Note: the PDK is modified. The flow below ran on ASAP7 with modified .lib files, in which the cells' delays, pin capacitances and power were randomly rescaled. The results are therefore not those of the original ASAP7. The other PDK files (.lef, .gds, wire RC) are unchanged.

--- src/rtl/controle_escrita_registradores_pkg.sv ---
// -----------------------------------------------------------------------------
// controle_escrita_registradores_pkg
// Shared definitions for the register-file write-port controller:
//   - data and register-index widths, register count
//   - index of the hard-wired zero register
//   - writeback source identifiers (also the bit positions in the request and
//     grant vectors of the arbiter)
//   - helper that turns a register index into a one-hot scoreboard mask
// -----------------------------------------------------------------------------
package controle_escrita_registradores_pkg;

    localparam int DATA_WIDTH = 32;
    localparam int ADDR_WIDTH = 5;
    localparam int NUM_REGS   = 2 ** ADDR_WIDTH;

    localparam logic [ADDR_WIDTH-1:0] REG_ZERO = {ADDR_WIDTH{1'b0}};

    // Source IDs double as bit positions in the arbiter's req/gnt vectors.
    typedef enum logic {
        SRC_ULA = 1'b0,
        SRC_MEM = 1'b1
    } fonte_t;

    // One-hot mask with only bit idx set.
    function automatic logic [NUM_REGS-1:0] mascara_reg(input logic [ADDR_WIDTH-1:0] idx);
        logic [NUM_REGS-1:0] um;
        um = {{(NUM_REGS-1){1'b0}}, 1'b1};
        return um << idx;
    endfunction

endpackage

--- src/rtl/controle_escrita_registradores_if.sv ---
// -----------------------------------------------------------------------------
// controle_escrita_registradores_if
// Bundles every signal between the write-port controller and its neighbours:
//   ULA writeback   : ula_valid, ula_rd, ula_dado       -> ula_ready
//   Load writeback  : mem_valid, mem_rd, mem_dado       -> mem_ready
//   Decode reserve  : reserva_valid, reserva_rd         -> reserva_ready
//   Decode hazard   : rs, rt                            -> stall
//   Register file   : RegWrite, rd, dado_escrita (write port), pendentes
// Modports:
//   master - the surrounding pipeline (requesters, decode, banco side)
//   slave  - the controller itself
// -----------------------------------------------------------------------------
interface controle_escrita_registradores_if
    import controle_escrita_registradores_pkg::*;
();

    logic                  ula_valid;
    logic [ADDR_WIDTH-1:0] ula_rd;
    logic [DATA_WIDTH-1:0] ula_dado;
    logic                  ula_ready;

    logic                  mem_valid;
    logic [ADDR_WIDTH-1:0] mem_rd;
    logic [DATA_WIDTH-1:0] mem_dado;
    logic                  mem_ready;

    logic                  reserva_valid;
    logic [ADDR_WIDTH-1:0] reserva_rd;
    logic                  reserva_ready;

    logic [ADDR_WIDTH-1:0] rs;
    logic [ADDR_WIDTH-1:0] rt;
    logic                  stall;

    logic                  RegWrite;
    logic [ADDR_WIDTH-1:0] rd;
    logic [DATA_WIDTH-1:0] dado_escrita;
    logic [NUM_REGS-1:0]   pendentes;

    modport master (
        output ula_valid, ula_rd, ula_dado,
        input  ula_ready,
        output mem_valid, mem_rd, mem_dado,
        input  mem_ready,
        output reserva_valid, reserva_rd,
        input  reserva_ready,
        output rs, rt,
        input  stall,
        input  RegWrite, rd, dado_escrita, pendentes
    );

    modport slave (
        input  ula_valid, ula_rd, ula_dado,
        output ula_ready,
        input  mem_valid, mem_rd, mem_dado,
        output mem_ready,
        input  reserva_valid, reserva_rd,
        output reserva_ready,
        input  rs, rt,
        output stall,
        output RegWrite, rd, dado_escrita, pendentes
    );

endinterface

--- src/rtl/arbitro_rr2.sv ---
// -----------------------------------------------------------------------------
// arbitro_rr2
// Two-way round-robin arbiter. A grant is the acceptance itself (the
// requester holds its request until granted), so the pointer advances on
// every grant.
// Ports:
//   clock    in   clock, state on posedge
//   reset_n  in   asynchronous active-low reset; also masks all grants
//   i_req    in   [1:0] requests, bit index = source ID
//   o_gnt    out  [1:0] one-hot (or zero) grant, combinational
// On a tie the source NOT granted most recently wins. After reset the
// pointer says "ULA last", so MEM wins the first tie.
// -----------------------------------------------------------------------------
module arbitro_rr2
    import controle_escrita_registradores_pkg::*;
(
    input  logic       clock,
    input  logic       reset_n,
    input  logic [1:0] i_req,
    output logic [1:0] o_gnt
);

    fonte_t     r_ultimo;
    logic [1:0] w_req_ativo;
    logic [1:0] w_gnt;

    // Grant decode; requests are masked while reset is asserted so no
    // handshake completes during reset.
    always_comb begin
        w_req_ativo = i_req & {2{reset_n}};
        w_gnt       = 2'b00;
        case (w_req_ativo)
            2'b01:   w_gnt = 2'b01;
            2'b10:   w_gnt = 2'b10;
            2'b11: begin
                if (r_ultimo == SRC_ULA) begin
                    w_gnt = 2'b10;
                end else begin
                    w_gnt = 2'b01;
                end
            end
            default: w_gnt = 2'b00;
        endcase
    end

    // Last-granted pointer, updated only when a grant is issued.
    always_ff @(posedge clock or negedge reset_n) begin
        if (!reset_n) begin
            r_ultimo <= SRC_ULA;
        end else if (w_gnt[SRC_MEM]) begin
            r_ultimo <= SRC_MEM;
        end else if (w_gnt[SRC_ULA]) begin
            r_ultimo <= SRC_ULA;
        end else begin
            r_ultimo <= r_ultimo;
        end
    end

    assign o_gnt = w_gnt;

endmodule

--- src/rtl/controle_escrita_registradores.sv ---
// -----------------------------------------------------------------------------
// controle_escrita_registradores
// Write-port controller for banco_registradores.
//   - Arbitrates the single write port between the ULA and load writeback
//     sources (round-robin, see arbitro_rr2).
//   - Registers the winning write onto RegWrite / rd / dado_escrita; the
//     register file commits it on the following edge.
//   - Keeps a per-register pending scoreboard: decode reserves a
//     destination, the bit clears on the edge the write is presented to the
//     register file, and stall is raised while rs/rt are pending.
// Ports:
//   clock    in   single clock, all state on posedge
//   reset_n  in   asynchronous active-low reset
//   bus      slave modport of controle_escrita_registradores_if
//            (ula_*/mem_* writeback handshakes, reserva_* reservation,
//             rs/rt/stall hazard check, RegWrite/rd/dado_escrita/pendentes)
// ready/stall outputs are combinational; write port and scoreboard are
// registered. Register 0 is never written and never marked pending.
// -----------------------------------------------------------------------------
module controle_escrita_registradores
    import controle_escrita_registradores_pkg::*;
(
    input  logic                            clock,
    input  logic                            reset_n,
    controle_escrita_registradores_if.slave bus
);

    logic [1:0]            w_req;
    logic [1:0]            w_gnt;
    logic [ADDR_WIDTH-1:0] w_sel_rd;
    logic [DATA_WIDTH-1:0] w_sel_dado;
    logic                  w_aceita;
    logic                  w_escreve;
    logic                  w_limpa;
    logic                  w_marca;
    logic                  w_reserva_ready;
    logic                  w_stall;
    logic [NUM_REGS-1:0]   w_mask_limpa;
    logic [NUM_REGS-1:0]   w_mask_marca;
    logic [NUM_REGS-1:0]   w_pend_nxt;

    logic                  r_regwrite;
    logic [ADDR_WIDTH-1:0] r_rd;
    logic [DATA_WIDTH-1:0] r_dado;
    logic [NUM_REGS-1:0]   r_pendentes;

    // Request vector ordered by source ID: bit 0 = ULA, bit 1 = MEM.
    assign w_req = {bus.mem_valid, bus.ula_valid};

    arbitro_rr2 u_arbitro (
        .clock   (clock),
        .reset_n (reset_n),
        .i_req   (w_req),
        .o_gnt   (w_gnt)
    );

    assign bus.ula_ready = w_gnt[SRC_ULA];
    assign bus.mem_ready = w_gnt[SRC_MEM];

    // Mux of the granted source; a writeback to r0 is accepted but dropped.
    always_comb begin
        w_sel_rd   = bus.ula_rd;
        w_sel_dado = bus.ula_dado;
        if (w_gnt[SRC_MEM]) begin
            w_sel_rd   = bus.mem_rd;
            w_sel_dado = bus.mem_dado;
        end else begin
            w_sel_rd   = bus.ula_rd;
            w_sel_dado = bus.ula_dado;
        end
        w_aceita  = |w_gnt;
        w_escreve = w_aceita && (w_sel_rd != REG_ZERO);
    end

    // Registered write port; rd/dado keep their last value when idle.
    always_ff @(posedge clock or negedge reset_n) begin
        if (!reset_n) begin
            r_regwrite <= 1'b0;
            r_rd       <= REG_ZERO;
            r_dado     <= {DATA_WIDTH{1'b0}};
        end else if (w_escreve) begin
            r_regwrite <= 1'b1;
            r_rd       <= w_sel_rd;
            r_dado     <= w_sel_dado;
        end else begin
            r_regwrite <= 1'b0;
            r_rd       <= r_rd;
            r_dado     <= r_dado;
        end
    end

    // Reservation / hazard decode. A reservation of an already pending
    // register (WAW) is refused; r0 is always accepted and never marked.
    always_comb begin
        w_reserva_ready = (!r_pendentes[bus.reserva_rd]) || (bus.reserva_rd == REG_ZERO);
        w_marca         = bus.reserva_valid && w_reserva_ready && (bus.reserva_rd != REG_ZERO);
        w_stall         = ((bus.rs != REG_ZERO) && r_pendentes[bus.rs]) ||
                          ((bus.rt != REG_ZERO) && r_pendentes[bus.rt]);
    end

    // Scoreboard next state: the bit clears on the edge the register file
    // commits (write currently presented). Set is applied after clear so a
    // new producer reserving the same register on that edge keeps it pending.
    always_comb begin
        w_limpa      = r_regwrite && (r_rd != REG_ZERO);
        w_mask_limpa = w_limpa ? mascara_reg(r_rd) : {NUM_REGS{1'b0}};
        w_mask_marca = w_marca ? mascara_reg(bus.reserva_rd) : {NUM_REGS{1'b0}};
        w_pend_nxt   = (r_pendentes & ~w_mask_limpa) | w_mask_marca;
    end

    // Scoreboard register.
    always_ff @(posedge clock or negedge reset_n) begin
        if (!reset_n) begin
            r_pendentes <= {NUM_REGS{1'b0}};
        end else begin
            r_pendentes <= w_pend_nxt;
        end
    end

    assign bus.reserva_ready = w_reserva_ready;
    assign bus.stall         = w_stall;
    assign bus.RegWrite      = r_regwrite;
    assign bus.rd            = r_rd;
    assign bus.dado_escrita  = r_dado;
    assign bus.pendentes     = r_pendentes;

endmodule

--- src/flat_wrapper.sv ---
// flat-port wrapper written by rule: the top's interface ports become plain ports
module controle_escrita_registradores_flat import controle_escrita_registradores_pkg::*;
  (clock, reset_n, bus_ula_valid, bus_ula_rd, bus_ula_dado, bus_ula_ready, bus_mem_valid, bus_mem_rd, bus_mem_dado, bus_mem_ready, bus_reserva_valid, bus_reserva_rd, bus_reserva_ready, bus_rs, bus_rt, bus_stall, bus_RegWrite, bus_rd, bus_dado_escrita, bus_pendentes);
  controle_escrita_registradores_if bus_i ();
  input  logic clock;
  input  logic reset_n;
  input wire logic [$bits(bus_i.ula_valid)-1:0] bus_ula_valid;
  input wire logic [$bits(bus_i.ula_rd)-1:0] bus_ula_rd;
  input wire logic [$bits(bus_i.ula_dado)-1:0] bus_ula_dado;
  output wire logic [$bits(bus_i.ula_ready)-1:0] bus_ula_ready;
  input wire logic [$bits(bus_i.mem_valid)-1:0] bus_mem_valid;
  input wire logic [$bits(bus_i.mem_rd)-1:0] bus_mem_rd;
  input wire logic [$bits(bus_i.mem_dado)-1:0] bus_mem_dado;
  output wire logic [$bits(bus_i.mem_ready)-1:0] bus_mem_ready;
  input wire logic [$bits(bus_i.reserva_valid)-1:0] bus_reserva_valid;
  input wire logic [$bits(bus_i.reserva_rd)-1:0] bus_reserva_rd;
  output wire logic [$bits(bus_i.reserva_ready)-1:0] bus_reserva_ready;
  input wire logic [$bits(bus_i.rs)-1:0] bus_rs;
  input wire logic [$bits(bus_i.rt)-1:0] bus_rt;
  output wire logic [$bits(bus_i.stall)-1:0] bus_stall;
  output wire logic [$bits(bus_i.RegWrite)-1:0] bus_RegWrite;
  output wire logic [$bits(bus_i.rd)-1:0] bus_rd;
  output wire logic [$bits(bus_i.dado_escrita)-1:0] bus_dado_escrita;
  output wire logic [$bits(bus_i.pendentes)-1:0] bus_pendentes;
  assign bus_i.ula_valid = bus_ula_valid;
  assign bus_i.ula_rd = bus_ula_rd;
  assign bus_i.ula_dado = bus_ula_dado;
  assign bus_ula_ready = bus_i.ula_ready;
  assign bus_i.mem_valid = bus_mem_valid;
  assign bus_i.mem_rd = bus_mem_rd;
  assign bus_i.mem_dado = bus_mem_dado;
  assign bus_mem_ready = bus_i.mem_ready;
  assign bus_i.reserva_valid = bus_reserva_valid;
  assign bus_i.reserva_rd = bus_reserva_rd;
  assign bus_reserva_ready = bus_i.reserva_ready;
  assign bus_i.rs = bus_rs;
  assign bus_i.rt = bus_rt;
  assign bus_stall = bus_i.stall;
  assign bus_RegWrite = bus_i.RegWrite;
  assign bus_rd = bus_i.rd;
  assign bus_dado_escrita = bus_i.dado_escrita;
  assign bus_pendentes = bus_i.pendentes;
  controle_escrita_registradores u_core (.clock(clock), .reset_n(reset_n), .bus(bus_i));
endmodule
--- config.mk ---
export PLATFORM = asap7
export DESIGN_NAME = controle_escrita_registradores_flat
export DESIGN_NICKNAME = d
export VERILOG_FILES = /design/src/rtl/controle_escrita_registradores_pkg.sv /design/src/rtl/controle_escrita_registradores_if.sv /design/src/rtl/arbitro_rr2.sv /design/src/rtl/controle_escrita_registradores.sv /design/src/flat_wrapper.sv
export SDC_FILE = /design/constraint.sdc
export NUM_CORES = 1
export LEC_CHECK = 0
export BUFFER_PORTS_ARGS = -buffer_cell BUFx2_ASAP7_75t_R
export CORE_UTILIZATION = 58
export CORNER = TC
export DETAILED_ROUTE_END_ITERATION = 12
export HOLD_SLACK_MARGIN = 15.0
export PLACE_DENSITY = 0.89
export SKIP_LAST_GASP = 1
export SLEW_MARGIN = 20
export SYNTH_ARGS = -nofsm -noshare
export SYNTH_HDL_FRONTEND = slang
export SYNTH_SLANG_ARGS = --single-unit
export TC_NLDM_LIB_FILES = /design/modified/asap7sc7p5t_AO_RVT_TT_nldm_211120.lib /design/modified/asap7sc7p5t_INVBUF_RVT_TT_nldm_220122.lib /design/modified/asap7sc7p5t_OA_RVT_TT_nldm_211120.lib /design/modified/asap7sc7p5t_SIMPLE_RVT_TT_nldm_211120.lib /design/modified/asap7sc7p5t_SEQ_RVT_TT_nldm_220123.lib
--- constraint.sdc ---
# times in ps, capacitances in fF
create_clock -name clock -period 494 [get_ports clock]
set_clock_uncertainty 15 [all_clocks]
set_input_delay 24.7 -clock clock [delete_from_list [all_inputs] [get_ports clock]]
set_output_delay 24.7 -clock clock [all_outputs]
set_load 2 [all_outputs]
--- asap7_excerpts/config.mk ---
# Some lines of asap7/config.mk
# The design's config.mk overrides what is set with ?=.
export DONT_USE_CELLS          = *x1p*_ASAP7* *xp*_ASAP7*
export DONT_USE_CELLS          += SDF* ICG*
export IO_PLACER_H             ?= M4
export IO_PLACER_V             ?= M5
export PLACE_DENSITY ?= 0.60
export MIN_ROUTING_LAYER       ?= M2
export MIN_CLK_ROUTING_LAYER   ?= M4
export MAX_ROUTING_LAYER       ?= M7
--- asap7_excerpts/tech.lef ---
# Some lines of asap7/lef/asap7_tech_1x_201209.lef
LAYER M2
  TYPE ROUTING ;
  DIRECTION HORIZONTAL ;
  WIDTH 0.018 ;
  PITCH 0.045 0.036 ;
END M2
LAYER M3
  TYPE ROUTING ;
  DIRECTION VERTICAL ;
  PITCH 0.036 ;
  WIDTH 0.018 ;
END M3
LAYER M4
  TYPE ROUTING ;
  DIRECTION HORIZONTAL ;
  PITCH 0.048 ;
  WIDTH 0.024 ;
END M4
LAYER M5
  TYPE ROUTING ;
  DIRECTION VERTICAL ;
  PITCH 0.048 ;
  WIDTH 0.024 ;
END M5
LAYER M6
  TYPE ROUTING ;
  DIRECTION HORIZONTAL ;
  PITCH 0.064 ;
  WIDTH 0.032 ;
END M6
LAYER M7
  TYPE ROUTING ;
  DIRECTION VERTICAL ;
  PITCH 0.064 ;
  WIDTH 0.032 ;
  TYPE ROUTING ;
  DIRECTION VERTICAL ;
END M7
# Some lines of asap7/lef/asap7sc7p5t_28_R_1x_220121a.lef
SITE asap7sc7p5t
  CLASS CORE ;
  SIZE 0.054 BY 0.270 ;
END asap7sc7p5t
--- asap7_excerpts/setRC.tcl ---
# Some lines of asap7/setRC.tcl
# Resistance in kohm and capacitance in fF, per um of wire. Final timing uses extracted values instead.
set_layer_rc -layer M2 -resistance 4.62311E-02 -capacitance 1.84542E-01
set_layer_rc -layer M3 -resistance 3.63251E-02 -capacitance 1.53955E-01
set_layer_rc -layer M4 -resistance 2.03083E-02 -capacitance 1.89434E-01
set_layer_rc -layer M5 -resistance 1.93005E-02 -capacitance 1.71593E-01
set_layer_rc -layer M6 -resistance 1.18619E-02 -capacitance 1.76146E-01
set_layer_rc -layer M7 -resistance 1.25311E-02 -capacitance 1.47030E-01
set_wire_rc -signal -resistance 3.23151E-02 -capacitance 1.73323E-01
set_wire_rc -clock -resistance 5.13971E-02 -capacitance 1.44549E-01
--- asap7_excerpts/modified/cells.lib ---
/* Modified .lib (not the original ASAP7 values) */
/* Excerpt of the modified library that the flow read. Cells: for some kinds of gate, the type with
   the most instances after synthesis (run 1). Some cells of the worst setup path after synthesis
   (run 1) are included. Delay tables are given for some arcs of that path, cut to the rows and
   columns near its slews and loads. Where several tables fit an arc's edges, the slowest sets its
   delay; tables that set no delay on this path are left out. Further tables are examples, with
   their first few index points only. All files have the units and conditions of the first.
   Everything else is left out. */
/* /design/modified/asap7sc7p5t_AO_RVT_TT_nldm_211120.lib (modified) */
library (asap7sc7p5t_AO_RVT_TT_nldm_211120) {
  delay_model : table_lookup;
  capacitive_load_unit (1,ff);
  leakage_power_unit : "1pW";
  time_unit : "1ps";
  voltage_unit : "1V";
  nom_voltage : 0.7;
  lu_table_template (delay_template_7x7_x1) {
    variable_1 : input_net_transition;
    variable_2 : total_output_net_capacitance;
  }
  cell (AO21x1_ASAP7_75t_R) {
    area : 0.08748;
    leakage_power () {
      value : 192.919;
    }
    pin (Y) {
      direction : output;
      function : "(A1 * A2) + (B)";
      max_capacitance : 46.08;
      timing () {
        related_pin : "B";
        timing_sense : positive_unate;
        timing_type : combinational;
        when : "(!A1 * A2)";
        cell_fall (delay_template_7x7_x1) {
          index_1 ("5, 10");
          index_2 ("0.72, 1.44, 2.88");
          values ( \
            "19.3533, 22.1909, 27.0889", \
            "20.5143, 23.3522, 28.2473" \
          );
        }
      }
    }
    pin (A1) {
      direction : input;
      capacitance : 0.600507;
    }
    pin (A2) {
      direction : input;
      capacitance : 0.615622;
    }
    pin (B) {
      direction : input;
      capacitance : 0.616396;
    }
  }
}
/* /design/modified/asap7sc7p5t_INVBUF_RVT_TT_nldm_220122.lib (modified) */
library (asap7sc7p5t_INVBUF_RVT_TT_nldm_211120) {
  lu_table_template (delay_template_7x7_x1) {
    variable_1 : input_net_transition;
    variable_2 : total_output_net_capacitance;
  }
  cell (BUFx2_ASAP7_75t_R) {
    area : 0.0729;
    leakage_power () {
      value : 181.447;
    }
    pin (Y) {
      direction : output;
      function : "A";
      max_capacitance : 92.16;
    }
    pin (A) {
      direction : input;
      capacitance : 0.582364;
    }
  }
  cell (BUFx6f_ASAP7_75t_R) {
    area : 0.1458;
    pin (Y) {
      direction : output;
      function : "A";
      max_capacitance : 184.32;
      timing () {
        related_pin : "A";
        timing_sense : positive_unate;
        timing_type : combinational;
        cell_fall (delay_template_7x7_x1) {
          index_1 ("10, 20, 40");
          index_2 ("2.88, 5.76");
          values ( \
            "14.8561, 16.7464", \
            "17.8587, 19.7223", \
            "22.9099, 24.8659" \
          );
        }
      }
    }
    pin (A) {
      direction : input;
      capacitance : 1.31113;
    }
  }
  cell (INVx1_ASAP7_75t_R) {
    area : 0.04374;
    leakage_power () {
      value : 86.4584;
    }
    pin (Y) {
      direction : output;
      function : "!A";
      max_capacitance : 46.08;
      timing () {
        related_pin : "A";
        timing_sense : negative_unate;
        timing_type : combinational;
        cell_rise (delay_template_7x7_x1) {
          index_1 ("5, 10, 20");
          index_2 ("0.72, 1.44");
          values ( \
            "5.24943, 7.47935", \
            "6.61151, 8.82808", \
            "8.81083, 11.6041" \
          );
        }
      }
    }
    pin (A) {
      direction : input;
      capacitance : 0.483544;
    }
  }
}
/* /design/modified/asap7sc7p5t_OA_RVT_TT_nldm_211120.lib (modified) */
library (asap7sc7p5t_OA_RVT_TT_nldm_211120) {
  lu_table_template (delay_template_7x7_x1) {
    variable_1 : input_net_transition;
    variable_2 : total_output_net_capacitance;
  }
  power_lut_template (power_template_7x7_x1) {
    variable_1 : input_transition_time;
    variable_2 : total_output_net_capacitance;
  }
  cell (OA21x2_ASAP7_75t_R) {
    area : 0.10206;
    leakage_power () {
      value : 288.072;
    }
    pin (Y) {
      direction : output;
      function : "(A1 * B) + (A2 * B)";
      max_capacitance : 92.16;
      timing () {
        related_pin : "A1";
        timing_sense : positive_unate;
        timing_type : combinational;
        cell_fall (delay_template_7x7_x1) {
          index_1 ("5, 10, 20");
          index_2 ("1.44, 2.88, 5.76");
          values ( \
            "19.5645, 22.4234, 27.1268", \
            "20.5958, 23.4468, 28.1572", \
            "22.6651, 25.5127, 30.2261" \
          );
        }
      }
      internal_power () {
        related_pin : "B";
        when : "(!A1 * A2)";
        rise_power (power_template_7x7_x1) {
          index_1 ("5, 10");
          index_2 ("1.44, 2.88, 5.76");
          values ( \
            "0.156185, 0.163733, 0.17139", \
            "0.152855, 0.160175, 0.168029" \
          );
        }
      }
    }
    pin (A1) {
      direction : input;
      capacitance : 0.499216;
    }
    pin (A2) {
      direction : input;
      capacitance : 0.526402;
    }
    pin (B) {
      direction : input;
      capacitance : 0.515389;
    }
  }
}
/* /design/modified/asap7sc7p5t_SIMPLE_RVT_TT_nldm_211120.lib (modified) */
library (asap7sc7p5t_SIMPLE_RVT_TT_nldm_211120) {
  lu_table_template (delay_template_7x7_x1) {
    variable_1 : input_net_transition;
    variable_2 : total_output_net_capacitance;
  }
  power_lut_template (power_template_7x7_x1) {
    variable_1 : input_transition_time;
    variable_2 : total_output_net_capacitance;
  }
  cell (AND2x2_ASAP7_75t_R) {
    area : 0.08748;
    leakage_power () {
      value : 178.245;
    }
    pin (Y) {
      direction : output;
      function : "(A * B)";
      max_capacitance : 92.16;
      timing () {
        related_pin : "B";
        timing_sense : positive_unate;
        timing_type : combinational;
        cell_fall (delay_template_7x7_x1) {
          index_1 ("5, 10, 20, 40, 80");
          index_2 ("1.44, 2.88");
          values ( \
            "18.8175, 21.8811", \
            "20.4909, 23.5714", \
            "24.1288, 27.1893", \
            "30.5243, 33.691", \
            "39.5323, 42.9059" \
          );
        }
      }
      internal_power () {
        related_pin : "B";
        rise_power (power_template_7x7_x1) {
          index_1 ("5, 10");
          index_2 ("1.44, 2.88, 5.76");
          values ( \
            "0.204863, 0.214138, 0.223635", \
            "0.200907, 0.210079, 0.219794" \
          );
        }
      }
    }
    pin (A) {
      direction : input;
      capacitance : 0.526825;
    }
    pin (B) {
      direction : input;
      capacitance : 0.573691;
    }
  }
  cell (NAND2x1_ASAP7_75t_R) {
    area : 0.08748;
    leakage_power () {
      value : 187.945;
    }
    pin (Y) {
      direction : output;
      function : "(!A) + (!B)";
      max_capacitance : 46.08;
      timing () {
        related_pin : "A";
        timing_sense : negative_unate;
        timing_type : combinational;
        cell_rise (delay_template_7x7_x1) {
          index_1 ("5, 10");
          index_2 ("0.72, 1.44, 2.88");
          values ( \
            "10.4809, 13.4747, 19.314", \
            "12.2134, 15.3055, 21.1254" \
          );
        }
      }
    }
    pin (A) {
      direction : input;
      capacitance : 1.11891;
    }
    pin (B) {
      direction : input;
      capacitance : 1.11907;
    }
  }
  cell (NOR2x1_ASAP7_75t_R) {
    area : 0.08748;
    leakage_power () {
      value : 100.937;
    }
    pin (Y) {
      direction : output;
      function : "(!A * !B)";
      max_capacitance : 46.08;
      timing () {
        related_pin : "A";
        timing_sense : negative_unate;
        timing_type : combinational;
        cell_rise (delay_template_7x7_x1) {
          index_1 ("5, 10");
          index_2 ("0.72, 1.44, 2.88");
          values ( \
            "11.1104, 14.469, 21.0856", \
            "12.9104, 16.2955, 22.9465" \
          );
        }
      }
    }
    pin (A) {
      direction : input;
      capacitance : 1.15156;
    }
    pin (B) {
      direction : input;
      capacitance : 1.16976;
    }
  }
  cell (OR3x1_ASAP7_75t_R) {
    area : 0.08748;
    leakage_power () {
      value : 158.058;
    }
    pin (Y) {
      direction : output;
      function : "(A) + (B) + (C)";
      max_capacitance : 46.08;
    }
    pin (A) {
      direction : input;
      capacitance : 0.550103;
    }
    pin (B) {
      direction : input;
      capacitance : 0.514348;
    }
    pin (C) {
      direction : input;
      capacitance : 0.514614;
    }
  }
  cell (OR4x2_ASAP7_75t_R) {
    area : 0.11664;
    pin (Y) {
      direction : output;
      function : "(A) + (B) + (C) + (D)";
      max_capacitance : 92.16;
      timing () {
        related_pin : "B";
        timing_sense : positive_unate;
        timing_type : combinational;
        cell_fall (delay_template_7x7_x1) {
          index_1 ("5, 10");
          index_2 ("2.88, 5.76");
          values ( \
            "44.954, 51.9176", \
            "45.9537, 52.898" \
          );
        }
      }
    }
    pin (A) {
      direction : input;
      capacitance : 0.552654;
    }
    pin (B) {
      direction : input;
      capacitance : 0.512967;
    }
    pin (C) {
      direction : input;
      capacitance : 0.509941;
    }
    pin (D) {
      direction : input;
      capacitance : 0.526136;
    }
  }
  cell (TIEHIx1_ASAP7_75t_R) {
    area : 0.04374;
    leakage_power () {
      value : 1.5783;
    }
    pin (H) {
      direction : output;
      function : "1";
    }
  }
}
/* /design/modified/asap7sc7p5t_SEQ_RVT_TT_nldm_220123.lib (modified) */
library (asap7sc7p5t_SEQ_RVT_TT_nldm_220123) {
  lu_table_template (delay_template_7x7) {
    variable_1 : input_net_transition;
    variable_2 : total_output_net_capacitance;
  }
  power_lut_template (passive_power_template_7x1) {
    variable_1 : input_transition_time;
  }
  cell (DFFASRHQNx1_ASAP7_75t_R) {
    area : 0.37908;
    leakage_power () {
      value : 637.707;
    }
    pin (QN) {
      direction : output;
      function : "IQN";
      max_capacitance : 46.08;
      timing () {
        related_pin : "CLK";
        timing_sense : non_unate;
        timing_type : rising_edge;
        cell_fall (delay_template_7x7) {
          index_1 ("5, 10");
          index_2 ("2.88, 5.76");
          values ( \
            "75.9542, 91.1292", \
            "77.9083, 93.0832" \
          );
        }
      }
    }
    pin (CLK) {
      direction : input;
      capacitance : 0.398093;
      internal_power () {
        when : "(!D * !RESETN * !SETN * !QN)";
        rise_power (passive_power_template_7x1) {
          index_1 ("5, 10, 20");
          values ( \
            "0.19759, 0.19544, 0.191829" \
          );
        }
      }
    }
    pin (D) {
      direction : input;
      capacitance : 0.483044;
    }
    pin (RESETN) {
      direction : input;
      capacitance : 0.636219;
    }
    pin (SETN) {
      direction : input;
      capacitance : 0.928327;
    }
    ff (IQN,IQNN) {
      clear : "!SETN";
      clocked_on : "CLK";
      next_state : "!D";
      preset : "!RESETN";
    }
  }
}
# results with the modified .lib
==> Cells and area after synthesis (run 1), for the excerpt's cell types <==
{ "synth_cells_by_type": {"columns": ["cell_type", "count", "total_area_um2"], "rows": [
  ["INVx1", 91, 3.980],
  ["DFFASRHQNx1", 70, 26.536],
  ["OA21x2", 52, 5.307],
  ["AND2x2", 51, 4.461],
  ["AO21x1", 49, 4.287],
  ["NAND2x1", 49, 4.287],
  ["OR3x1", 44, 3.849],
  ["BUFx2", 33, 2.406],
  ["NOR2x1", 6, 0.525],
  ["BUFx6f", 3, 0.437],
  ["OR4x2", 1, 0.117],
  ["TIEHIx1", 1, 0.044],
  ["other types (21)", 143, 15.499],
  ["all cells", 593, 71.734]
]} }

==> Slew, load and delay along the worst setup path after synthesis (run 1) <==
No wires, ideal clock.
{ "synth_launch": {"path_type": "flip-flop to output port", "launch_clk_at_ps": 0.0} }
{ "synth_path_arcs": {"columns": ["cell_type", "pins", "edge_in_out", "input_transition_ps", "fanout", "output_load_fF", "cell_delay_ps", "out_arrival_ps"], "rows": [
  ["DFFASRHQNx1", "CLK to QN", "rise to fall", 0.0, 4, 3.30, 76.2, 76.2],
  ["AND2x2", "B to Y", "fall to fall", 46.1, 1, 0.62, 30.1, 106.3],
  ["AO21x1", "B to Y", "fall to fall", 8.5, 1, 0.57, 19.6, 125.8],
  ["AND2x2", "B to Y", "fall to fall", 9.3, 1, 0.50, 18.2, 144.1],
  ["OA21x2", "A1 to Y", "fall to fall", 7.0, 1, 0.51, 18.1, 162.2],
  ["OR4x2", "B to Y", "fall to fall", 6.8, 7, 3.99, 48.0, 210.2],
  ["BUFx6f", "A to Y", "fall to fall", 24.9, 10, 4.81, 20.4, 230.6],
  ["OA21x2", "B to Y", "fall to fall", 8.9, 1, 2.00, 16.0, 246.5]
]} }
{ "synth_capture": {"t_arrival_ps": 246.5, "required_time_ps": 454.3, "slack_ps": 207.8} }

# results with the modified .lib
==> flow_summary.ini, run 1 <==
[clock_tree]
clk_latency_ps = 52
cts_buffer_depth = 2
htree_levels = 3
clk_pin_slew_worst_paths_ps = 19
clkSinkCount = 70
cts_buffers = 9
cts_root_buf = BUFx4
cts_tree = built

[die]
die-height_microns = 13.12
pin_count = 168
fp-row-count = 40
core_sq_um = 119.6
die_area_sq_um = 172.2
die_x_microns = 13.12
start_util = 0.6000

[worst_setup_path]
cp-end-kind = flip-flop
crit_chain = INVx1, AO21x1, INVx1, AND2x2, AO21x1, BUFx2, AO22x1, BUFx2
cp.buffers_inverters = 4
cp_max_fo = 38
worstPathArrival_ps = 401
critPathLaunchType = flip-flop
max_stage_delay_ps = 95
r2r_slack_ps = 110
reg2regPathDepth = 8
cp_slowest_cell = INVx1
crit_type = flip-flop to flip-flop
required_ps = 511
timing.rr.start = u_core.u_arbitro.r_ultimo
cp_top_family = buffers and inverters
r2r_end = u_core.bus.rd[0]

[logic_synthesis]
synth-compound-area-share = 0.2563
synth.yosys.warnings = 1
synth_top_area_share = 0.3699
synth_common_cells = 91 x INVx1, 70 x DFFASRHQNx1, 52 x OA21x2
synth_cells = 593
synth_cell_type_count = 33
synth-main-ff-cell = DFFASRHQNx1
ys_seq_elements = 70
synthTopCellsByArea = DFFASRHQNx1 37%, OA21x2 7.4%, AND2x2 6.2%
synthXorXnorAreaFrac = 0
synthAdderAreaFrac = 0
synth_comb_area_leader = simple AND/OR/NAND/NOR gates
synth-simple-area-share = 0.2754
yosysMostFrequentCell = INVx1
avgSynthCellArea_sq_um = 0.1210
synth_seq_area_share = 0.3699
postSynth.asyncResetShare = 1.000
synth_area_sq_um = 71.73
yosys.area.top_type = DFFASRHQNx1

[sta]
setup_viol_count_final = 0
timing.slew.headroom = 0.3517
finalHoldViolCount = 0
finalCriticalPeriod_ps = 383.6
worst_pin_slew_ps = 207.5
finalCritPeriodShare = 0.7764
finalWorstSetupSlack_ps = 110.4
rsz0062_at_grt = no
clock.fmax_mhz = 2607
maxSlewViolCount = 0
tns_ps = 0

[finish]
n_antenna_cell = 0
fin_cells = 964
fin_util = 0.7807
fill_cells = 536
register_area_sq_um = 26.54
fin_nets = 973
drive_above_1_share = 0.4853
multi_input_comb_area_sq_um = 38.14
synthToLayoutAreaGrowth_pct = 30.12

[place]
dp.cells = 874
dp_hpwl_mm = 1.450
numPortBuffers = 166
dpl_worst_slack_ps = 127.6
place_congestion = 0.6134

[drt]
wl_m4_microns = 358
via_per_inst = 7.326
wl_per_cell_microns = 2.235
m2Wirelength_microns = 558
vias = 7062
ant_nets = 0
drt_pass1_iterations = 4
dr_wl_m3_mm = 1.073
drc = 0
drt_wl_total_mm = 2.155
drt_iter0_markers = 175

[hold_path]
holdPathStages = 5
worstHoldStart = bus_ula_dado[18]
holdPathEnd = u_core.bus.dado_escrita[18]
hold_class = input pin to flip-flop

[outcome]
run_status = finished, final reports clean

[pwr]
p_total_mw = 0.5609
cellLeakagePower_nw = 106.7
vdd_ir_drop_max_v = 0.002996
p_per_area_nw_per_um2 = 6009

[flow_run]
maxCapViolCount = 0

[grt]
grt_max_degree = 74
grt_pass1_wl_mm = 3.191
grt_pass1_vias = 6629
globalRouteTotalUtil = 0.1406
overflow = 0
## per-stage QoR
step | hold slack (ps) | cell area (sq um)
final | 15.57 | 93.34
after floorplan | -14.21 | 74.75
after global placement | 34.30 | 86.52
after global routing | 14.48 | 93.34
after detailed placement | 35.08 | 86.52
after CTS | 15.12 | 92.76
## cell usage in the layout (no fill, tap or decap), types with 2 or more instances in the layout
master / n
AO21x1: 49
AO32x1: 29
AND2x4: 2
BUFx3: 3
AOI21x1: 3
AO22x1: 2
INVx4: 2
AOI211x1: 2
BUFx4: 9
NOR2x1: 6
OA21x2: 52
AND3x1: 14
OA211x2: 28
NAND2x1: 49
INVx3: 2
INVx1: 93
TIEHIx1: 70
DFFASRHQNx1: 70
AO221x1: 3
AND4x1: 10
AND2x2: 51
OR4x1: 8
OR2x2: 32
BUFx2: 240
OR3x1: 44
## sequential cells by signal, indices dropped and copies added (netlist names)
name and flops:
u_core.bus.dado_escrita 32, u_core.u_arbitro.r_ultimo 1, u_core.bus.pendentes 31, u_core.bus.RegWrite 1, u_core.bus.rd 5
## repair_timing
action / 4_1_cts / 5_1_grt
hold endpoints to repair: 131 / 15
setup buffers: 0 / 0
hold buffers: 66 / 8
resized for setup: 0 / 0
## cells by family (layout without fill, tap and decap cells)
logic type	Yosys count	after routing
AND/OR/NAND/NOR	220	220
AO/OA/AOI/OAI	172	172
flip-flops	70	70
buffers and inverters	129	351
other	2	71
## how the worst max path moves through the flow
stage	start	to	cells after the start
global placement	reset_n	u_core.bus.dado_escrita[13]	8
CTS	u_core.bus.pendentes[7]	bus_reserva_ready	7
global route	u_core.u_arbitro.r_ultimo	u_core.bus.rd[0]	8
floorplan	u_core.bus.pendentes[7]	bus_reserva_ready	7
detailed placement	reset_n	u_core.bus.dado_escrita[14]	8
finish	u_core.u_arbitro.r_ultimo	u_core.bus.rd[0]	8
## report_power, final
part | switching [mW] | internal, mW
Sequential | 0.0351 | 0.147
Clock | 0.0550 | 0.0421
Combinational | 0.147 | 0.135
Total | 0.237 | 0.324
## metal layers
layer / GRT usage / part of all wire / vias up
M2: 0.2735 / 0.26 / 3572
M7: 0 / 0 / -
M3: 0.2923 / 0.50 / 805
M5: 0.06780 / 0.077 / 0
M6: 0 / 0 / 0
M1: - / - / 2526
M4: 0.05582 / 0.17 / 159
## worst min-delay path: stages
cell    delay (ps)
BUFx2           13
BUFx2           14
AO21x1          17
OR2x2           20
OA21x2          13
## area by class of cell
cell class	count	share of cell area
Multi-Input combinational cell	392	0.4086
Sequential cell	70	0.2843
Timing Repair Buffer	243	0.1903
Inverter	92	0.04327
Tie cell	71	0.03327
Tap cell	80	0.02499
Clock buffer	9	0.009841
Clock inverter	7	0.005467
Note: power is estimated with default switching activity, not from simulation.
==> run 2, diff against run 1 <==
--- a/config.mk
+++ b/config.mk
@@ -6,11 +6,11 @@
 export NUM_CORES = 1
 export LEC_CHECK = 0
 export BUFFER_PORTS_ARGS = -buffer_cell BUFx2_ASAP7_75t_R
-export CORE_UTILIZATION = 58
+export CORE_UTILIZATION = 48
 export CORNER = TC
 export DETAILED_ROUTE_END_ITERATION = 12
 export HOLD_SLACK_MARGIN = 15.0
-export PLACE_DENSITY = 0.89
+export PLACE_DENSITY = 0.79
 export SKIP_LAST_GASP = 1
 export SLEW_MARGIN = 20
 export SYNTH_ARGS = -nofsm -noshare
==> constraint.sdc (replaced) <==
# times in ps, capacitances in fF
create_clock -name clock -period 320 [get_ports clock]
set_clock_uncertainty 15 [all_clocks]
set_input_delay 16 -clock clock [delete_from_list [all_inputs] [get_ports clock]]
set_output_delay 16 -clock clock [all_outputs]
set_load 2 [all_outputs]
# results with the modified .lib
==> flow_summary.ini, run 2 (synthesized netlist as in run 1, its figures left out) <==
[sta]
finalHoldViolCount = 0
finalCritPeriodShare = 1.022
setup_viol_count_final = 1
worst_pin_slew_ps = 160.8
rsz0062_at_grt = yes
finalWorstSetupSlack_ps = -6.916
finalCriticalPeriod_ps = 326.9
timing.slew.headroom = 0.4974
maxSlewViolCount = 0
clock.fmax_mhz = 3059

[pwr]
cellLeakagePower_nw = 115.6
clockPowerShare = 0.167
p_int_mw = 0.5439
p_switching_mw = 0.3664
combPwrFrac = 0.540
p_seq_frac = 0.293
p_per_area_nw_per_um2 = 9113
switching_share = 0.4024
vdd_ir_drop_max_v = 0.002763
p_total_mw = 0.9104

[finish]
layout_common_cells = 304 x BUFx2, 94 x INVx1, 70 x DFFASRHQNx1, 70 x TIEHIx1, 52 x OA21x2
synthToLayoutAreaGrowth_pct = 39.27
fill_cells = 672
largest_reg_flops = 32
drive_above_1_share = 0.5275
mostFrequentLayoutCell = BUFx2
fin_nets = 1055
design_area_sq_um = 99.90
n_antenna_cell = 0

[grt]
globalRouteTotalUtil = 0.1333
grt_pass1_wl_mm = 3.370
grt_max_degree = 69
grt_pass1_vias = 6881
overflow = 0

[worst_setup_path]
r2r_slack_ps = 17
crit_type = flip-flop to output port
critPathLaunchType = flip-flop
cp_slowest_cell = DFFASRHQNx1
max_stage_delay_ps = 73
worstPathArrival_ps = 296
cp_max_fo = 3
crit_chain = BUFx3, NAND2x1, OA211x2, OR3x1, AND4x1, OR3x1, AO22x1, BUFx3
required_ps = 289
cp-end-kind = output port

[drt]
wl_per_cell_microns = 2.092
drt_iter0_markers = 162
vias = 7271
via_per_inst = 6.905
ant_nets = 0
drt_pass1_iterations = 4
drc = 0
drt_wl_total_mm = 2.203

[place]
placed_area_sq_um = 87.98
numPortBuffers = 166
dpl_worst_slack_ps = 25.72
place_congestion = 0.6092
dp_hpwl_mm = 1.434

[clock_tree]
cts_buffer_depth = 2
clk_latency_ps = 52
cts_root_buf = BUFx4
cts_buffers = 9
clkSinkCount = 70
htree_levels = 3
cts_tree = built
clk_pin_slew_worst_paths_ps = 18

[die]
die_x_microns = 14.22
die-height_microns = 14.22
die_area_sq_um = 202.3
fp-row-count = 44
pin_count = 168
start_util = 0.4970
core_sq_um = 144.3

[flow_run]
maxCapViolCount = 0

[hold_path]
hold_class = input pin to flip-flop

[outcome]
run_status = complete, but fails checks
violations = negative setup slack
[run 2: power by group through the flow]
stage               clock (mW)  combinational [mW]  sequential [mW]
floorplan                    0               0.282            0.268
global placement             0               0.428            0.270
detailed placement           0               0.431            0.272
CTS                      0.150               0.481            0.266
global route             0.160               0.511            0.270
finish                   0.152               0.492            0.267
[run 2: final cells by class]
| type | instances | area, sq um | area share |
|---|---|---|---|
| clock buffers | 11 | 1.152 | 0.01153 |
| clock inverters | 4 | 0.1750 | 0.001751 |
| inverters | 92 | 4.053 | 0.04057 |
| multi-input cells | 392 | 38.14 | 0.3818 |
| flip-flops and latches | 70 | 26.54 | 0.2656 |
| well taps | 88 | 2.566 | 0.02569 |
| tie cells | 71 | 3.106 | 0.03109 |
| repair buffers | 325 | 24.17 | 0.2420 |
[run 2: what timing repair did]
item / in CTS / in global routing
endpoints found under the hold margin: 140 / 0
pin swaps: 4 / 5
gates resized for setup: 1 / 1
setup endpoints to repair: 2 / 3
setup buffers: 4 / 1
hold buffers: 139 / 0
[run 2: worst paths after layout]
| kind | startpoint | to | depth (start not counted) |
|---|---|---|---|
| min reg2reg | u_core.bus.dado_escrita[24] | u_core.bus.dado_escrita[24] | 2 |
| min | bus_mem_rd[2] | u_core.bus.RegWrite | 5 |
| min in group asynchronous | reset_n | u_core.bus.dado_escrita[25] | 7 |
| max in group asynchronous | reset_n | u_core.bus.dado_escrita[11] | 7 |
| max | u_core.bus.pendentes[21] | bus_stall | 8 |
| max reg2reg | u_core.u_arbitro.r_ultimo | u_core.bus.dado_escrita[5] | 9 |
[run 2: stage by stage]
stage	utilization	TNS, ps	hold slack (ps)	std cells
2_1_floorplan	-	0	-22.91	662
3_3_place_gp	0.6095	0	-7.614	894
3_5_place_dp	0.6095	0	-7.327	894
4_1_cts	0.6914	-5.739	17.10	1052
5_1_grt	0.6921	-22.51	19.26	1053
6_report	0.6921	-6.916	19.64	1053
[run 2: metal layers]
layer,track usage,vias to the layer above,wire length (microns)
M1,-,2690,-
M5,0.04288,0,117
M6,0,0,0
M7,0,-,0
M3,0.2923,709,1134
M4,0.04932,134,324
M2,0.2618,3738,626
[run 2: worst max-delay path, delay by kind of cell (launching register included)]
kind,cells,cell delay [ps]
AO/OA/AOI/OAI,2,53
buffers and inverters,2,40
flip-flops,1,73
AND/OR/NAND/NOR,4,77
==> run 3, diff against run 2 <==
--- a/config.mk
+++ b/config.mk
@@ -5,12 +5,13 @@
 export SDC_FILE = /design/constraint.sdc
 export NUM_CORES = 1
 export LEC_CHECK = 0
-export BUFFER_PORTS_ARGS = -buffer_cell BUFx2_ASAP7_75t_R
-export CORE_UTILIZATION = 48
+export ABC_AREA = 1
+export BUFFER_PORTS_ARGS = -buffer_cell BUFx4_ASAP7_75t_R
+export CORE_UTILIZATION = 49
 export CORNER = TC
 export DETAILED_ROUTE_END_ITERATION = 12
 export HOLD_SLACK_MARGIN = 15.0
-export PLACE_DENSITY = 0.79
+export PLACE_DENSITY = 0.8
 export SKIP_LAST_GASP = 1
 export SLEW_MARGIN = 20
 export SYNTH_ARGS = -nofsm -noshare
# results with the modified .lib
==> flow_summary.ini, run 3 <==
[finish]
multi_input_comb_area_sq_um = 44.06
n_antenna_cell = 0
fill_cells = 665
layout_common_cells = 231 x BUFx2, 175 x BUFx4, 94 x INVx1, 94 x OAI21x1, 81 x AO21x1
mostFrequentLayoutCell = BUFx2
synthToLayoutAreaGrowth_pct = 49.74
drive_above_1_share = 0.4667
fin_util = 0.7561
register_area_sq_um = 26.54
fin_nets = 1201
largest_reg_flops = 32

[die]
die_area_sq_um = 217.4
start_util = 0.5049
fp-row-count = 46
core_sq_um = 157.6
die_x_microns = 14.74
pin_count = 168
die-height_microns = 14.74

[logic_synthesis]
synth_cell_type_count = 33
avgSynthCellArea_sq_um = 0.1238
yosysMostFrequentCell = OAI21x1
synth_seq_area_share = 0.3335
ys_seq_elements = 70
synth_top_area_share = 0.3335
postSynth.asyncResetShare = 1.000
synth.yosys.warnings = 1
synthTopCellsByArea = DFFASRHQNx1 33%, OAI21x1 14%, AO21x1 8.9%
yosys.area.top_type = DFFASRHQNx1
synth_cells = 643
synth-main-ff-cell = DFFASRHQNx1
synth_area_sq_um = 79.58
synth_common_cells = 94 x OAI21x1, 93 x INVx1, 81 x AO21x1

[worst_setup_path]
worstPathArrival_ps = 355
cp-end-kind = flip-flop
required_ps = 338
crit_type = flip-flop to flip-flop
cp_slowest_cell = DFFASRHQNx1
max_stage_delay_ps = 75
cp_max_fo = 48
path_common_cell = OAI21x1
crit_chain = INVx1, AO21x2, INVx4, AOI21x1, NAND3x1, OAI21x1, BUFx12, NAND2x1, OAI21x1
critPathLaunchType = flip-flop

[clock_tree]
cts_buffers = 9
clk_pin_slew_worst_paths_ps = 19
clk_latency_ps = 53
cts_buffer_depth = 2
cts_root_buf = BUFx4
clkSinkCount = 70
cts_tree = built
htree_levels = 3

[drt]
drc = 0
drt_wl_total_mm = 2.828
via_per_inst = 7.012
wl_per_cell_microns = 2.349
drt_iter0_markers = 203
vias = 8442
ant_nets = 0
drt_pass1_iterations = 4

[sta]
finalWorstSetupSlack_ps = -16.83
timing.slew.headroom = 0.4495
finalCritPeriodShare = 1.053
clock.fmax_mhz = 2969
finalCriticalPeriod_ps = 336.8
tns_ps = -173.8
maxSlewViolCount = 0
rsz0062_at_grt = yes
finalHoldViolCount = 0
worst_pin_slew_ps = 176.2
setup_viol_count_final = 17

[place]
numPortBuffers = 166
dp_hpwl_mm = 1.589
place_congestion = 0.6010

[flow_run]
maxCapViolCount = 0

[grt]
grt_max_degree = 72
globalRouteTotalUtil = 0.1435
grt_pass1_vias = 7576
grt_pass1_wl_mm = 3.870
overflow = 0

[outcome]
violations = negative setup slack
run_status = complete, but fails checks

[pwr]
p_per_area_nw_per_um2 = 10460
vdd_ir_drop_max_v = 0.002945
cellLeakagePower_nw = 140.8

[hold_path]
hold_class = input pin to flip-flop
==> run 3: metrics by stage <==
stage	hold WS, ps	setup slack (ps)	instance area, sq um	instances	power (mW)
after floorplan	-22.91	42.26	82.60	712	0.6991
after global placement	25.78	8.416	99.32	942	0.9258
after detailed placement	26.37	-2.804	99.32	942	0.9367
after CTS	-2.524	4.691	115.1	1152	1.168
after global routing	14.74	-4.372	119.2	1204	1.283
final	14.30	-16.83	119.2	1204	1.246
==> run 3: timing repair <==
action,4_1_cts,5_1_grt
gates resized for setup,0,3
setup endpoints to repair,0,39
endpoints found under the hold margin,139,23
setup buffers,0,14
hold buffers,194,37
==> run 3: area by class of cell <==
type	instances	share of cell area
flip-flops and latches	70	0.2227
clock inverters	2	0.0009788
tie cells	71	0.02606
well taps	92	0.02251
inverters	98	0.03793
multi-input cells	430	0.3698
repair buffers	427	0.3075
clock buffers	14	0.01260
==> run 3: cells by family (layout without fill, tap and decap cells) <==
logic type	Yosys count	in the layout	synth area share
buffers and inverters	142	541	0.1130
other	2	71	0.001099
DFF	70	70	0.3335
AOI/OAI and AO/OA	244	245	0.3347
and+or+nand+nor	185	185	0.2177
==> run 3: final timing paths <==
kind | startpoint | endpoint | slack, ps | cells after the start
worst min-delay path | bus_reserva_rd[4] | u_core.bus.pendentes[2] | 14 | 5
worst max register to register | u_core.u_arbitro.r_ultimo | u_core.bus.dado_escrita[30] | -17 | 9
max in group asynchronous | reset_n | u_core.u_arbitro.r_ultimo | 215 | 5
min in group asynchronous | reset_n | u_core.bus.dado_escrita[17] | 22 | 5
worst max-delay path | u_core.u_arbitro.r_ultimo | u_core.bus.dado_escrita[30] | -17 | 9
worst min register to register | u_core.bus.dado_escrita[1] | u_core.bus.dado_escrita[1] | 57 | 3
==> run 3: power breakdown <==
part / internal (mW) / switching (mW)
Clock: 0.0944 / 0.0892
Combinational: 0.380 / 0.369
Sequential: 0.248 / 0.0656
Total: 0.722 / 0.524
==> run 3: critical path: cells and delay by family (launching register included) <==
kind	cells	cell delay (ps)
flops	1	75
compound gates	4	83
buf+inv	3	72
simple gates	2	40
==> run 3: per-layer routing <==
layer	part of all wire	wire (microns)	vias up	global-route usage
M1	-	-	2996	-
M2	0.27	773	4422	0.2757
M3	0.52	1470	877	0.3156
M4	0.15	422	143	0.06504
M5	0.056	157	2	0.03938
M6	0	0	2	0
M7	0.0014	4	-	0
